===== src/rtl/morse_pkg.sv =====
// Shared symbol codes, FSM state type and result constants for the Morse sequencer.
package morse_pkg;
  localparam logic [1:0] SYM_NONE = 2'b00;
  localparam logic [1:0] SYM_DOT  = 2'b01;
  localparam logic [1:0] SYM_DASH = 2'b10;
  localparam logic [1:0] SYM_END  = 2'b11;

  localparam int         NUM_LANES   = 4;
  localparam int         LANE_W      = 8;
  localparam int         NUM_LETTERS = 26;
  localparam logic [4:0] INVALID_IDX = 5'd31;

  typedef logic [NUM_LANES-1:0][LANE_W-1:0] lanes_t;

  typedef enum logic [1:0] {
    COLLECT = 2'd0,
    EVAL    = 2'd1,
    OUT     = 2'd2
  } state_t;
endpackage


===== src/rtl/morse_lane_buf.sv =====
// Symbol lane buffer: four classifier lanes, symbol count (saturating at 4) and sticky overflow.
module morse_lane_buf
  import morse_pkg::*;
#(
  parameter logic [7:0] EMPTY_CODE = 8'd0
) (
  input  logic       clk,
  input  logic       rst_n,
  input  logic       wr,
  input  logic [7:0] wr_byte,
  input  logic       clr,
  output lanes_t     lanes,
  output logic [2:0] sym_cnt,
  output logic       ovf
);
  localparam logic [2:0] FULL = 3'(NUM_LANES);

  for (genvar i = 0; i < NUM_LANES; i++) begin : g_lane
    always_ff @(posedge clk or negedge rst_n) begin
      if (!rst_n)                             lanes[i] <= EMPTY_CODE;
      else if (clr)                           lanes[i] <= EMPTY_CODE;
      else if (wr && sym_cnt == 3'(i))        lanes[i] <= wr_byte;
    end
  end

  // Symbols beyond the fourth leave the lanes alone and only flag overflow.
  always_ff @(posedge clk or negedge rst_n) begin
    if (!rst_n) begin
      sym_cnt <= '0;
      ovf     <= 1'b0;
    end else if (clr) begin
      sym_cnt <= '0;
      ovf     <= 1'b0;
    end else if (wr) begin
      if (sym_cnt == FULL) ovf     <= 1'b1;
      else                 sym_cnt <= sym_cnt + 3'd1;
    end
  end
endmodule


===== src/rtl/morse_seq_ctrl.sv =====
// Sequencer around the combinational Morse classifier: collect symbols, settle, capture, hand off.
// Optional idle-timeout letter termination is enabled by defining MORSE_TIMEOUT_EN.
module morse_seq_ctrl
  import morse_pkg::*;
#(
  parameter logic [7:0] DOT_CODE   = 8'd127,
  parameter logic [7:0] DASH_CODE  = 8'd255,
  parameter logic [7:0] EMPTY_CODE = 8'd0,
  parameter int         NET_LAT    = 1,
  parameter int         TIMEOUT    = 64
) (
  input  logic       clk,
  input  logic       rst_n,
  input  logic       sym_valid,
  input  logic [1:0] sym_code,
  output logic       sym_ready,
  output logic [7:0] net_in1,
  output logic [7:0] net_in2,
  output logic [7:0] net_in3,
  output logic [7:0] net_in4,
  input  logic [4:0] net_out,
  output logic       letter_valid,
  output logic [4:0] letter_idx,
  output logic       letter_err,
  input  logic       letter_ready
);
  state_t     state, state_nxt;
  logic [3:0] lat_cnt, lat_nxt;
  lanes_t     lanes;
  logic [2:0] sym_cnt;
  logic       ovf;
  logic       sym_hs, is_mark, is_end, term, cap, clr;
  logic [4:0] idx_nxt;
  logic       err_nxt;

  // Ready depends on the registered state only.
  assign sym_ready = (state == COLLECT);
  assign sym_hs    = sym_valid & sym_ready;
  assign is_mark   = sym_hs && (sym_code == SYM_DOT || sym_code == SYM_DASH);
  assign is_end    = sym_hs && sym_code == SYM_END && (sym_cnt != 3'd0 || ovf);

`ifdef MORSE_TIMEOUT_EN
  logic [15:0] idle_cnt;
  logic        pending, timeout_hit;

  assign pending     = (sym_cnt != 3'd0) || ovf;
  assign timeout_hit = (state == COLLECT) && pending && (idle_cnt == 16'(TIMEOUT - 1));

  always_ff @(posedge clk or negedge rst_n) begin
    if (!rst_n)                               idle_cnt <= '0;
    else if (state != COLLECT || sym_hs || timeout_hit) idle_cnt <= '0;
    else if (pending)                         idle_cnt <= idle_cnt + 16'd1;
  end

  assign term = is_end || timeout_hit;
`else
  logic unused_timeout;
  assign unused_timeout = ^TIMEOUT;
  assign term = is_end;
`endif

  morse_lane_buf #(.EMPTY_CODE(EMPTY_CODE)) u_lane_buf (
    .clk     (clk),
    .rst_n   (rst_n),
    .wr      (is_mark),
    .wr_byte ((sym_code == SYM_DASH) ? DASH_CODE : DOT_CODE),
    .clr     (clr),
    .lanes   (lanes),
    .sym_cnt (sym_cnt),
    .ovf     (ovf)
  );

  assign net_in1 = lanes[0];
  assign net_in2 = lanes[1];
  assign net_in3 = lanes[2];
  assign net_in4 = lanes[3];

  always_comb begin
    state_nxt = state;
    lat_nxt   = lat_cnt;
    cap       = 1'b0;
    clr       = 1'b0;
    idx_nxt   = net_out;
    err_nxt   = 1'b0;
    if (ovf || net_out >= 5'(NUM_LETTERS)) begin
      idx_nxt = INVALID_IDX;
      err_nxt = 1'b1;
    end
    unique case (state)
      COLLECT: if (term) begin
        state_nxt = EVAL;
        lat_nxt   = 4'(NET_LAT);
      end
      EVAL: if (lat_cnt == 4'd0) begin
        cap       = 1'b1;
        state_nxt = OUT;
      end else begin
        lat_nxt = lat_cnt - 4'd1;
      end
      OUT: if (letter_ready) begin
        clr       = 1'b1;
        state_nxt = COLLECT;
      end
      default: state_nxt = COLLECT;
    endcase
  end

  always_ff @(posedge clk or negedge rst_n) begin
    if (!rst_n) begin
      state        <= COLLECT;
      lat_cnt      <= '0;
      letter_valid <= 1'b0;
      letter_idx   <= '0;
      letter_err   <= 1'b0;
    end else begin
      state   <= state_nxt;
      lat_cnt <= lat_nxt;
      if (cap) begin
        letter_valid <= 1'b1;
        letter_idx   <= idx_nxt;
        letter_err   <= err_nxt;
      end else if (clr) begin
        letter_valid <= 1'b0;
      end
    end
  end
endmodule


===== config.mk =====
export PLATFORM = asap7
export DESIGN_NAME = morse_seq_ctrl
export DESIGN_NICKNAME = d
export VERILOG_FILES = /design/src/rtl/morse_pkg.sv /design/src/rtl/morse_lane_buf.sv /design/src/rtl/morse_seq_ctrl.sv
export SDC_FILE = /design/constraint.sdc
export NUM_CORES = 1
export LEC_CHECK = 0
export ABC_AREA = 1
export BUFFER_PORTS_ARGS = -buffer_cell BUFx2_ASAP7_75t_R
export CORE_MARGIN = 0.75
export CORE_UTILIZATION = 45
export CORNER = TC
export DETAILED_ROUTE_END_ITERATION = 10
export PLACE_DENSITY_LB_ADDON = 0.25
export REMOVE_ABC_BUFFERS = 1
export SLEW_MARGIN = 30
export SYNTH_ARGS = -nofsm -noshare
export SYNTH_HDL_FRONTEND = slang
export SYNTH_SLANG_ARGS = --single-unit

===== constraint.sdc =====
# times in ps, capacitances in fF
create_clock -name clk -period 335 [get_ports clk]
set_input_delay 0 -clock clk [delete_from_list [all_inputs] [get_ports clk]]
set_output_delay 0 -clock clk [all_outputs]
set_load 1 [all_outputs]

==> results of run 1 <==
==> tightest hold or removal path: stages <==
cell and delay [ps]:
BUFx2 20, XNOR2x1 22, OR3x1 20, AOI21x1 9
==> cell families after synthesis <==
| kind of cell | share of synthesized area (%) |
|---|---|
| flip-flops | 38.5 |
| AO/OA/AOI/OAI | 16.7 |
| AND/OR/NAND/NOR | 27.9 |
| buffers and inverters | 15.4 |
| XOR/XNOR | 1.36 |
| other | 0.178 |
==> cells in the mapped netlist (2+ instances only) <==
| cell | count |
|---|---|
| INVx1 | 30 |
| BUFx2 | 24 |
| NOR2x2 | 4 |
| NAND3x1 | 5 |
| OAI21x1 | 14 |
| INVx3 | 2 |
| BUFx6f | 2 |
| BUFx3 | 2 |
| NAND2x1 | 21 |
| DFFASRHQNx1 | 25 |
| AND2x2 | 3 |
| INVx2 | 2 |
| AO21x1 | 10 |
| NAND2x2 | 8 |
| AND3x1 | 6 |
| AOI21x1 | 13 |
| NOR2x1 | 12 |
==> worst max-delay path by stage <==
| stage | startpoint | endpoint | slack (ps) |
|---|---|---|---|
| finish | state[1] | letter_idx[0] | 50 |
| global route | state[1] | letter_idx[0] | 41 |
| CTS | state[1] | letter_idx[0] | 53 |
| detailed placement | state[1] | letter_idx[4] | 67 |
| global placement | state[1] | letter_idx[4] | 74 |
| floorplan | state[1] | letter_idx[0] | 86 |
==> sequential cells by signal, indices dropped and copies added (netlist names) <==
| register | count |
|---|---|
| u_lane_buf.lanes | 8 |
| letter_idx | 5 |
| lat_cnt | 4 |
| u_lane_buf.sym_cnt | 3 |
| state | 2 |
| letter_err | 1 |
| letter_valid | 1 |
| u_lane_buf.ovf | 1 |
==> placed cells by master, fill, tap and decap left out, types with 2 or more instances in the layout <==
cell and n:
BUFx2 73, INVx1 30, DFFASRHQNx1 25, TIEHIx1 25, NAND2x1 21, OAI21x1 14
AOI21x1 13, NOR2x1 12, AO21x1 10, NAND2x2 8, AND3x1 6, NAND3x1 5
NOR2x2 4, AND2x2 3, INVx3 2, INVx2 2
==> final cells by class <==
| cell class | count | share of cell area [%] |
|---|---|---|
| Inverter | 34 | 5.17 |
| Tie cell | 25 | 3.59 |
| Timing Repair Buffer | 70 | 16.8 |
| Tap cell | 54 | 5.17 |
| Multi-Input combinational cell | 103 | 37.2 |
| Clock buffer | 4 | 0.957 |
| Sequential cell | 25 | 31.1 |
==> layer usage <==
| layer | vias to the layer above | track usage [%] | share of wire, % |
|---|---|---|---|
| M3 | 78 | 14.3 | 50 |
| M6 | 0 | 0 | 0 |
| M2 | 885 | 14.8 | 38 |
| M5 | 2 | 2.28 | 4.9 |
| M4 | 39 | 2.17 | 6.9 |
| M1 | 675 | - | - |
| M7 | - | 0 | 0 |
==> report_power, final <==
part	internal, W	switching (W)	total (W)
Combinational	0.000142	0.000180	0.000322
Sequential	0.000138	0.0000439	0.000182
Clock	0.0000123	0.0000265	0.0000387
Total	0.000292	0.000251	0.000543
==> stage by stage <==
step	cells	cell area, sq um
floorplan	187	23.5
global placement	292	28.8
detailed placement	292	28.8
CTS	315	30.5
global route	315	30.5
finish	315	30.5
==> impl_metrics.py, run 1 <==
metrics = {
    "cells_and_area": {
        "antennaDiodeCount": 0,
        "drive_gt1_share_pct": 36.8,
        "regArea_sq_um": 9.48,
        "multi_input_area_sq_um": 11.3,
        "final_core_util_pct": 56.9,
        "area_growth_syn_to_layout_pct": 23.6,
        "nets": 273,
        "nFillCells": 300,
    },
    "sta": {
        "relSlewSlack_pct": 64.9,
        "grt_setup_unrepaired": "false",
        "setup_slack_ps": 50.3,
        "report.final.slew_viol_count": 0,
        "fmax_mhz": 3510,
        "hold_viol": 1,
        "post-route-min-period_ps": 285,
        "fin_tns_setup_ps": 0,
        "fin_worst_skew_ps": 4.83,
        "whs_ps": -0.0529,
        "tightest_slew_ps": 112,
        "setup_viol": 0,
        "timing.final.crit_share_pct": 85.0,
    },
    "drt": {
        "wl_m4_microns": 28,
        "drt_drc_violations_left": 0,
        "postRouteAntennaNets": 0,
        "dr.pass1.iters": 2,
        "wl_per_cell_microns": 1.29,
        "drt-initial-drc-count": 42,
        "wl_m2_microns": 156,
        "wl_m3_microns": 202,
        "vias": 1679,
        "via_per_inst": 5.33,
        "routed_wl_microns": 407,
    },
    "placed_design": {
        "place_congestion": 0.528,
        "port_buffers": 50,
        "place_ws_ps": 66.6,
        "hpwl_microns": 317,
    },
    "worst_setup_path": {
        "rr_endpoint": "letter_idx[0]",
        "critPathBufInv": 2,
        "required_ps": 373,
        "path_delay_family": "simple AND/OR/NAND/NOR gates",
        "slowest_delay_ps": 94,
        "slowest_stage": "DFFASRHQNx1",
        "r2r_start": "state[1]",
        "reg2reg_depth": 6,
        "cp-end-kind": "flop",
        "worstPathMaxFanout": 11,
        "r2r_slack_ps": 50,
        "critPathArrivalTime_ps": 323,
        "crit_type": "reg2reg",
        "crit_chain": "INVx3 -> NOR2x2 -> AND3x1 -> OAI21x1 -> BUFx2 -> NAND2x1",
        "cp.depth": 6,
        "start_kind": "flop",
    },
    "min_path": {
        "worstHoldStart": "sym_code[0]",
        "whs_endpoint": "u_lane_buf.sym_cnt[0]",
        "holdCritPathClass": "in2reg",
        "whs_path_depth": 4,
    },
    "clock_tree": {
        "cts_buffers": 3,
        "clk_path_buf_depth": 2,
        "cts_setup_buffers": 0,
        "htree_levels": 1,
        "clk_latency_ps": 50,
        "hold_buffers": 19,
        "cts.clk_slew.worst_paths_ps": 43,
        "cts_root_buf": "BUFx2",
        "clock_sinks": 25,
        "cts_resized": 0,
        "cts_tree": "built",
    },
    "synthesis": {
        "ys.flop_type": "DFFASRHQNx1",
        "synthCells": 191,
        "synth_area_leaders": "DFFASRHQNx1 (38%), NAND2x1 (7.5%), BUFx2 (7.1%)",
        "synth_warnings": 1,
        "avgSynthCellArea_sq_um": 0.129,
        "synth_seq_cells": 25,
        "yosysSeqAreaShare_pct": 38.5,
        "synthDominantCellAreaShare_pct": 38.5,
        "yosysUniqueCellTypes": 25,
        "async_flop_share_pct": 100,
        "synth.cell_area_sq_um": 24.6,
        "synth_largest_area_cell": "DFFASRHQNx1",
    },
    "floorplanning": {
        "initial_utilization_pct": 46.0,
        "row_count": 27,
        "die_w_microns": 8.90,
        "die_h_microns": 8.90,
        "io_pins": 51,
        "die-area_sq_um": 79.2,
        "coreArea_sq_um": 53.5,
    },
    "job": {
        "maxCapViolCount": 0,
    },
    "power_and_ir_drop": {
        "p_leak_nw": 20.0,
        "power.total_w": 0.000543,
        "power.density_mw_per_mm2": 17800,
        "worst_ir_drop_vdd_v": 0.00344,
    },
    "grt": {
        "grt-ovfl-total": 0,
        "grt_pass1_vias": 1645,
        "grt_pass1_wl_microns": 707,
        "grt_use_total_pct": 6.93,
        "grt_max_degree": 26,
    },
    "outcome": {
        "failed_checks": "negative hold slack",
        "outcome": "finished, violations left",
    },
}
Note: power is estimated with default switching activity, not from simulation.
==> run 2, diff against run 1 <==
Clock period 335 ps to 230 ps, I/O delays scaled along.
==> run 2 against run 1 <==
Effect of this change:
- the flow now finishes without violations
- cell count up 4.8%
- routed wire length up 0.98%
- setup slack worse by 38 ps
- power up 53%
- register-to-register slack worse by 38 ps
==> impl_metrics.py, run 2 (same netlist as run 1, synthesis figures left out) <==
metrics = {
    "outcome": {
        "outcome": "complete, no violations",
    },
    "clock_tree": {
        "clock_sinks": 25,
        "htree_levels": 1,
        "cts.clk_slew.worst_paths_ps": 42,
        "clk_latency_ps": 50,
        "cts_buffers": 3,
        "cts_root_buf": "BUFx2",
        "cts_tree": "built",
        "clk_path_buf_depth": 2,
    },
    "cells_and_area": {
        "drive_gt1_share_pct": 40.9,
        "stdcell_area_sq_um": 32.0,
        "final_core_util_pct": 59.7,
        "area_growth_syn_to_layout_pct": 29.8,
        "largest_reg_flops": 8,
        "antennaDiodeCount": 0,
        "regMostFlops": "u_lane_buf.lanes",
        "layout_common_cells": "BUFx2 (77), INVx1 (29), DFFASRHQNx1 (25), TIEHIx1 (25), NAND2x1 (21)",
        "nets": 288,
        "final_common_cell": "BUFx2",
        "top_regs": "u_lane_buf.lanes x8, letter_idx x5, lat_cnt x4",
    },
    "sta": {
        "fmax_mhz": 4600,
        "post-route-min-period_ps": 217,
        "relSlewSlack_pct": 65.9,
        "tightest_slew_ps": 109,
        "setup_viol": 0,
        "timing.final.crit_share_pct": 94.6,
        "report.final.slew_viol_count": 0,
        "grt_setup_unrepaired": "false",
        "fin_worst_skew_ps": 4.54,
        "hold_viol": 0,
    },
    "worst_setup_path": {
        "cp-end-kind": "flop",
        "required_ps": 264,
        "critPathArrivalTime_ps": 252,
        "crit_type": "reg2reg",
        "critPathBufInv": 3,
        "slowest_delay_ps": 68,
        "slowest_stage": "DFFASRHQNx1",
        "worstPathMaxFanout": 5,
        "path_delay_family": "flip-flops",
        "crit_chain": "BUFx6f -> INVx2 -> NOR2x1 -> NAND2x2 -> OAI21x1 -> AOI21x1 -> INVx2 -> NAND2x2",
        "start_kind": "flop",
    },
    "floorplanning": {
        "die-area_sq_um": 79.2,
        "die_w_microns": 8.90,
        "initial_utilization_pct": 46.0,
        "coreArea_sq_um": 53.5,
        "io_pins": 51,
        "row_count": 27,
        "die_h_microns": 8.90,
    },
    "power_and_ir_drop": {
        "pwr-share-seq_pct": 29.7,
        "power.density_mw_per_mm2": 25900,
        "p_switching_w": 0.000371,
        "combinationalPowerShare_pct": 63.5,
        "p_leak_nw": 22.5,
        "power.total_w": 0.000829,
        "p_clk_share_pct": 6.8,
        "worst_ir_drop_vdd_v": 0.00461,
        "p_int_w": 0.000458,
        "switching_share_pct": 44.8,
    },
    "grt": {
        "grt-ovfl-total": 0,
        "grt_pass1_vias": 1686,
        "grt_use_total_pct": 6.98,
        "grt_max_degree": 26,
        "grt_pass1_wl_microns": 707,
    },
    "placed_design": {
        "port_buffers": 50,
        "placed_area_sq_um": 29.5,
        "place_congestion": 0.531,
        "hpwl_microns": 314,
    },
    "drt": {
        "routed.top_layer": "M5",
        "wl_per_cell_microns": 1.25,
        "postRouteAntennaNets": 0,
        "drt-initial-drc-count": 51,
        "vias": 1759,
        "drt_drc_violations_left": 0,
        "wl_m3_microns": 193,
        "via_per_inst": 5.33,
        "wl_m4_microns": 31,
        "routed_wl_microns": 411,
        "wl_m2_microns": 159,
        "dr.pass1.iters": 2,
    },
    "min_path": {
        "holdCritPathClass": "in2reg",
    },
    "job": {
        "maxCapViolCount": 0,
    },
}
==> run 2: what timing repair did <==
item	in CTS	in global routing
setup buffers	2	2
endpoints found under the setup margin	6	5
hold endpoints to repair	36	0
pin swaps	0	2
resized for setup	0	3
hold buffers	23	0
==> run 2: metal layers <==
layer  vias to the layer above  track usage [%]
M1                         706                -
M2                         922             15.7
M3                          91             13.4
M4                          40             1.96
M5                           0             3.11
M6                           0                0
M7                           -                0
==> run 2: path summary, 6_finish.rpt <==
| check | from | end | slack [ps] | depth (start not counted) |
|---|---|---|---|---|
| worst max register to register | state[0] | u_lane_buf.lanes[31] | 13 | 8 |
| min in group asynchronous | rst_n | u_lane_buf.lanes[22] | 7 | 4 |
| worst max-delay path | state[0] | u_lane_buf.lanes[31] | 13 | 8 |
| worst min-delay path | letter_ready | state[1] | 6 | 5 |
| max in group asynchronous | rst_n | letter_idx[1] | 195 | 4 |
| worst min register to register | letter_err | letter_err | 54 | 1 |
==> run 2: power by group through the flow <==
stage               clock network (W)  registers (W)  logic (W)
detailed placement                  0       0.000257   0.000499
global route                0.0000612       0.000251   0.000558
CTS                         0.0000578       0.000246   0.000523
global placement                    0       0.000256   0.000497
floorplan                           0       0.000262   0.000321
finish                      0.0000561       0.000247   0.000526
==> run 2: final cells by class <==
type / count / area, sq um
clock buffers: 4 / 0.292
flip-flops and latches: 25 / 9.48
multi-input cells: 103 / 11.3
fillers: 313 / 21.6
repair buffers: 85 / 6.60
tie cells: 25 / 1.09
well taps: 54 / 1.57
inverters: 34 / 1.59
==> run 2: worst min-delay path, stage by stage <==
cell,delay [ps]
BUFx2,13
BUFx2,17
BUFx2,19
INVx1,7
AO21x1,21
==> run 2: metrics by stage <==
step	hold slack (ps)	instances	TNS (ps)	worst slack, ps
after floorplan	-21.2	187	-159	-19.4
after global placement	22.2	299	-1.42	-1.42
after detailed placement	22.1	299	-6.95	-2.99
after CTS	5.94	328	0	2.22
after global routing	5.46	330	0	1.69
final	5.95	330	0	12.5
==> run 3, diff against run 2 <==
Settings changed: REMOVE_ABC_BUFFERS 1 to unset.
Clock period 230 ps to 210 ps, I/O delays scaled along.
==> run 3 against run 2 <==
Effect of this change:
- the run now ends with negative setup slack unresolved
- clock skew increased by 0.57 ps
- combinational power increased by 25%
- setup slack got worse by 18 ps
- critical endpoint is now u_lane_buf.lanes[23]
- highest routed layer unchanged
==> impl_metrics.py, run 3 (same netlist as run 1, synthesis figures left out) <==
metrics = {
    "clock_tree": {
        "cts_buffers": 3,
        "clk_latency_ps": 51,
        "cts.clk_slew.worst_paths_ps": 46,
        "clock_sinks": 25,
        "cts_root_buf": "BUFx2",
        "cts_tree": "built",
        "clk_path_buf_depth": 2,
        "htree_levels": 1,
    },
    "worst_setup_path": {
        "cp-end-kind": "flop",
        "worstPathMaxFanout": 8,
        "endpoint": "u_lane_buf.lanes[23]",
        "r2r_slack_ps": -6,
        "required_ps": 242,
        "crit_type": "reg2reg",
        "reg2reg_depth": 6,
        "start_kind": "flop",
        "critPathArrivalTime_ps": 248,
        "r2r_start": "state[1]",
        "worstSetupStartpoint": "state[1]",
        "rr_endpoint": "u_lane_buf.lanes[23]",
    },
    "power_and_ir_drop": {
        "p_clk_share_pct": 7.9,
        "p_leak_nw": 26.3,
        "combinationalPowerShare_pct": 65.3,
        "worst_ir_drop_vdd_v": 0.00562,
        "power.total_w": 0.00101,
        "p_switching_w": 0.000433,
        "power.density_mw_per_mm2": 29400,
        "switching_share_pct": 42.9,
        "p_int_w": 0.000576,
        "pwr-share-seq_pct": 26.9,
    },
    "cells_and_area": {
        "largest_reg_flops": 8,
        "drive_gt1_share_pct": 46.1,
        "top_regs": "u_lane_buf.lanes x8, letter_idx x5, lat_cnt x4",
        "area_growth_syn_to_layout_pct": 39.1,
        "final_core_util_pct": 64.0,
        "antennaDiodeCount": 0,
        "fin_cells": 349,
        "layout_common_cells": "BUFx2 (75), INVx1 (29), BUFx3 (26), DFFASRHQNx1 (25), TIEHIx1 (25)",
        "regMostFlops": "u_lane_buf.lanes",
        "nets": 307,
        "final_common_cell": "BUFx2",
    },
    "floorplanning": {
        "coreArea_sq_um": 53.5,
        "die-area_sq_um": 79.2,
        "die_w_microns": 8.90,
        "row_count": 27,
        "die_h_microns": 8.90,
        "io_pins": 51,
        "initial_utilization_pct": 46.0,
    },
    "placed_design": {
        "hpwl_microns": 333,
        "place_congestion": 0.525,
        "port_buffers": 50,
        "placed_cells": 316,
    },
    "drt": {
        "vias": 1819,
        "routed_wl_microns": 437,
        "drt-initial-drc-count": 15,
        "wl_per_cell_microns": 1.25,
        "wl_m2_microns": 175,
        "dr.pass1.iters": 2,
        "via_per_inst": 5.21,
        "wl_m4_microns": 25,
        "postRouteAntennaNets": 0,
        "wl_m3_microns": 213,
        "drt_drc_violations_left": 0,
    },
    "sta": {
        "setup_viol": 6,
        "fin_worst_skew_ps": 5.10,
        "post-route-min-period_ps": 216,
        "tightest_slew_ps": 111,
        "setup_slack_ps": -5.85,
        "report.final.slew_viol_count": 0,
        "grt_setup_unrepaired": "true",
        "fmax_mhz": 4630,
        "relSlewSlack_pct": 65.3,
        "timing.final.crit_share_pct": 103,
        "hold_viol": 0,
    },
    "grt": {
        "grt_use_total_pct": 7.30,
        "grt-ovfl-total": 0,
        "grt_max_degree": 26,
        "grt_pass1_vias": 1783,
        "grt_pass1_wl_microns": 744,
    },
    "min_path": {
        "holdCritPathClass": "in2async",
    },
    "outcome": {
        "outcome": "finished, violations left",
        "failed_checks": "negative setup slack",
    },
    "job": {
        "maxCapViolCount": 0,
    },
}
==> run 3: how the worst min path moves through the flow <==
stage                     start          to  slack (ps)  cells past startpoint
after floorplan           rst_n  lat_cnt[0]         -21                      0
after global placement    rst_n  lat_cnt[0]          22                      1
after detailed placement  rst_n  lat_cnt[0]          22                      1
after CTS                 rst_n  lat_cnt[0]           4                      4
after global routing      rst_n  lat_cnt[0]           5                      4
final                     rst_n  lat_cnt[0]           4                      4
==> run 3: per-stage QoR <==
stage / setup slack, ps / TNS, ps / cell area [sq um] / hold WS [ps]
after global routing: -13.8 / -86.2 / 34.3 / 4.95
after detailed placement: -3.51 / -6.32 / 31.2 / 22.1
after global placement: 1.95 / 0 / 31.2 / 22.0
after CTS: -8.09 / -27.4 / 33.6 / 3.89
after floorplan: -23.3 / -154 / 25.7 / -21.2
final: -5.85 / -17.5 / 34.3 / 3.73
==> run 3: power by group through the flow <==
stage               combinational (W)  sequential, W   clock, W
finish                       0.000658       0.000271  0.0000796
floorplan                    0.000442       0.000282          0
global route                 0.000693       0.000276  0.0000852
detailed placement           0.000614       0.000276          0
global placement             0.000610       0.000275          0
CTS                          0.000636       0.000270  0.0000804
==> run 3: cell type report <==
cell class              instances  area (sq um)
clock buffers                   4         0.423
flip-flops and latches         25          9.48
fillers                       300          19.3
repair buffers                104          8.37
tie cells                      25          1.09
multi-input cells             103          11.8
inverters                      34          1.59
well taps                      54          1.57
==> run 3: metal layers <==
metal  GRT usage, %  up-vias  part of all wire (%)
M1                -      743                     -
M2             16.8      961                    40
M3             14.4       77                    49
M4             1.75       38                   5.7
M5             2.66        0                   5.3
M6                0        0                     0
M7                0        -                     0
==> run 3: timing repair <==
action / in CTS / in global routing
setup buffers: 2 / 4
endpoints found under the setup margin: 9 / 19
cloned: 1 / 0
endpoints found under the hold margin: 39 / 0
hold buffers: 22 / 0
gates resized for setup: 5 / 5
pin swaps: 7 / 9
==> run 3: critical path, stage by stage (launching register included) <==
cell and delay, ps:
DFFASRHQNx1 68, BUFx6f 25, NAND3x2 22, NOR2x2 29, NAND2x1 25, NAND2x1 13
OAI21x1 12
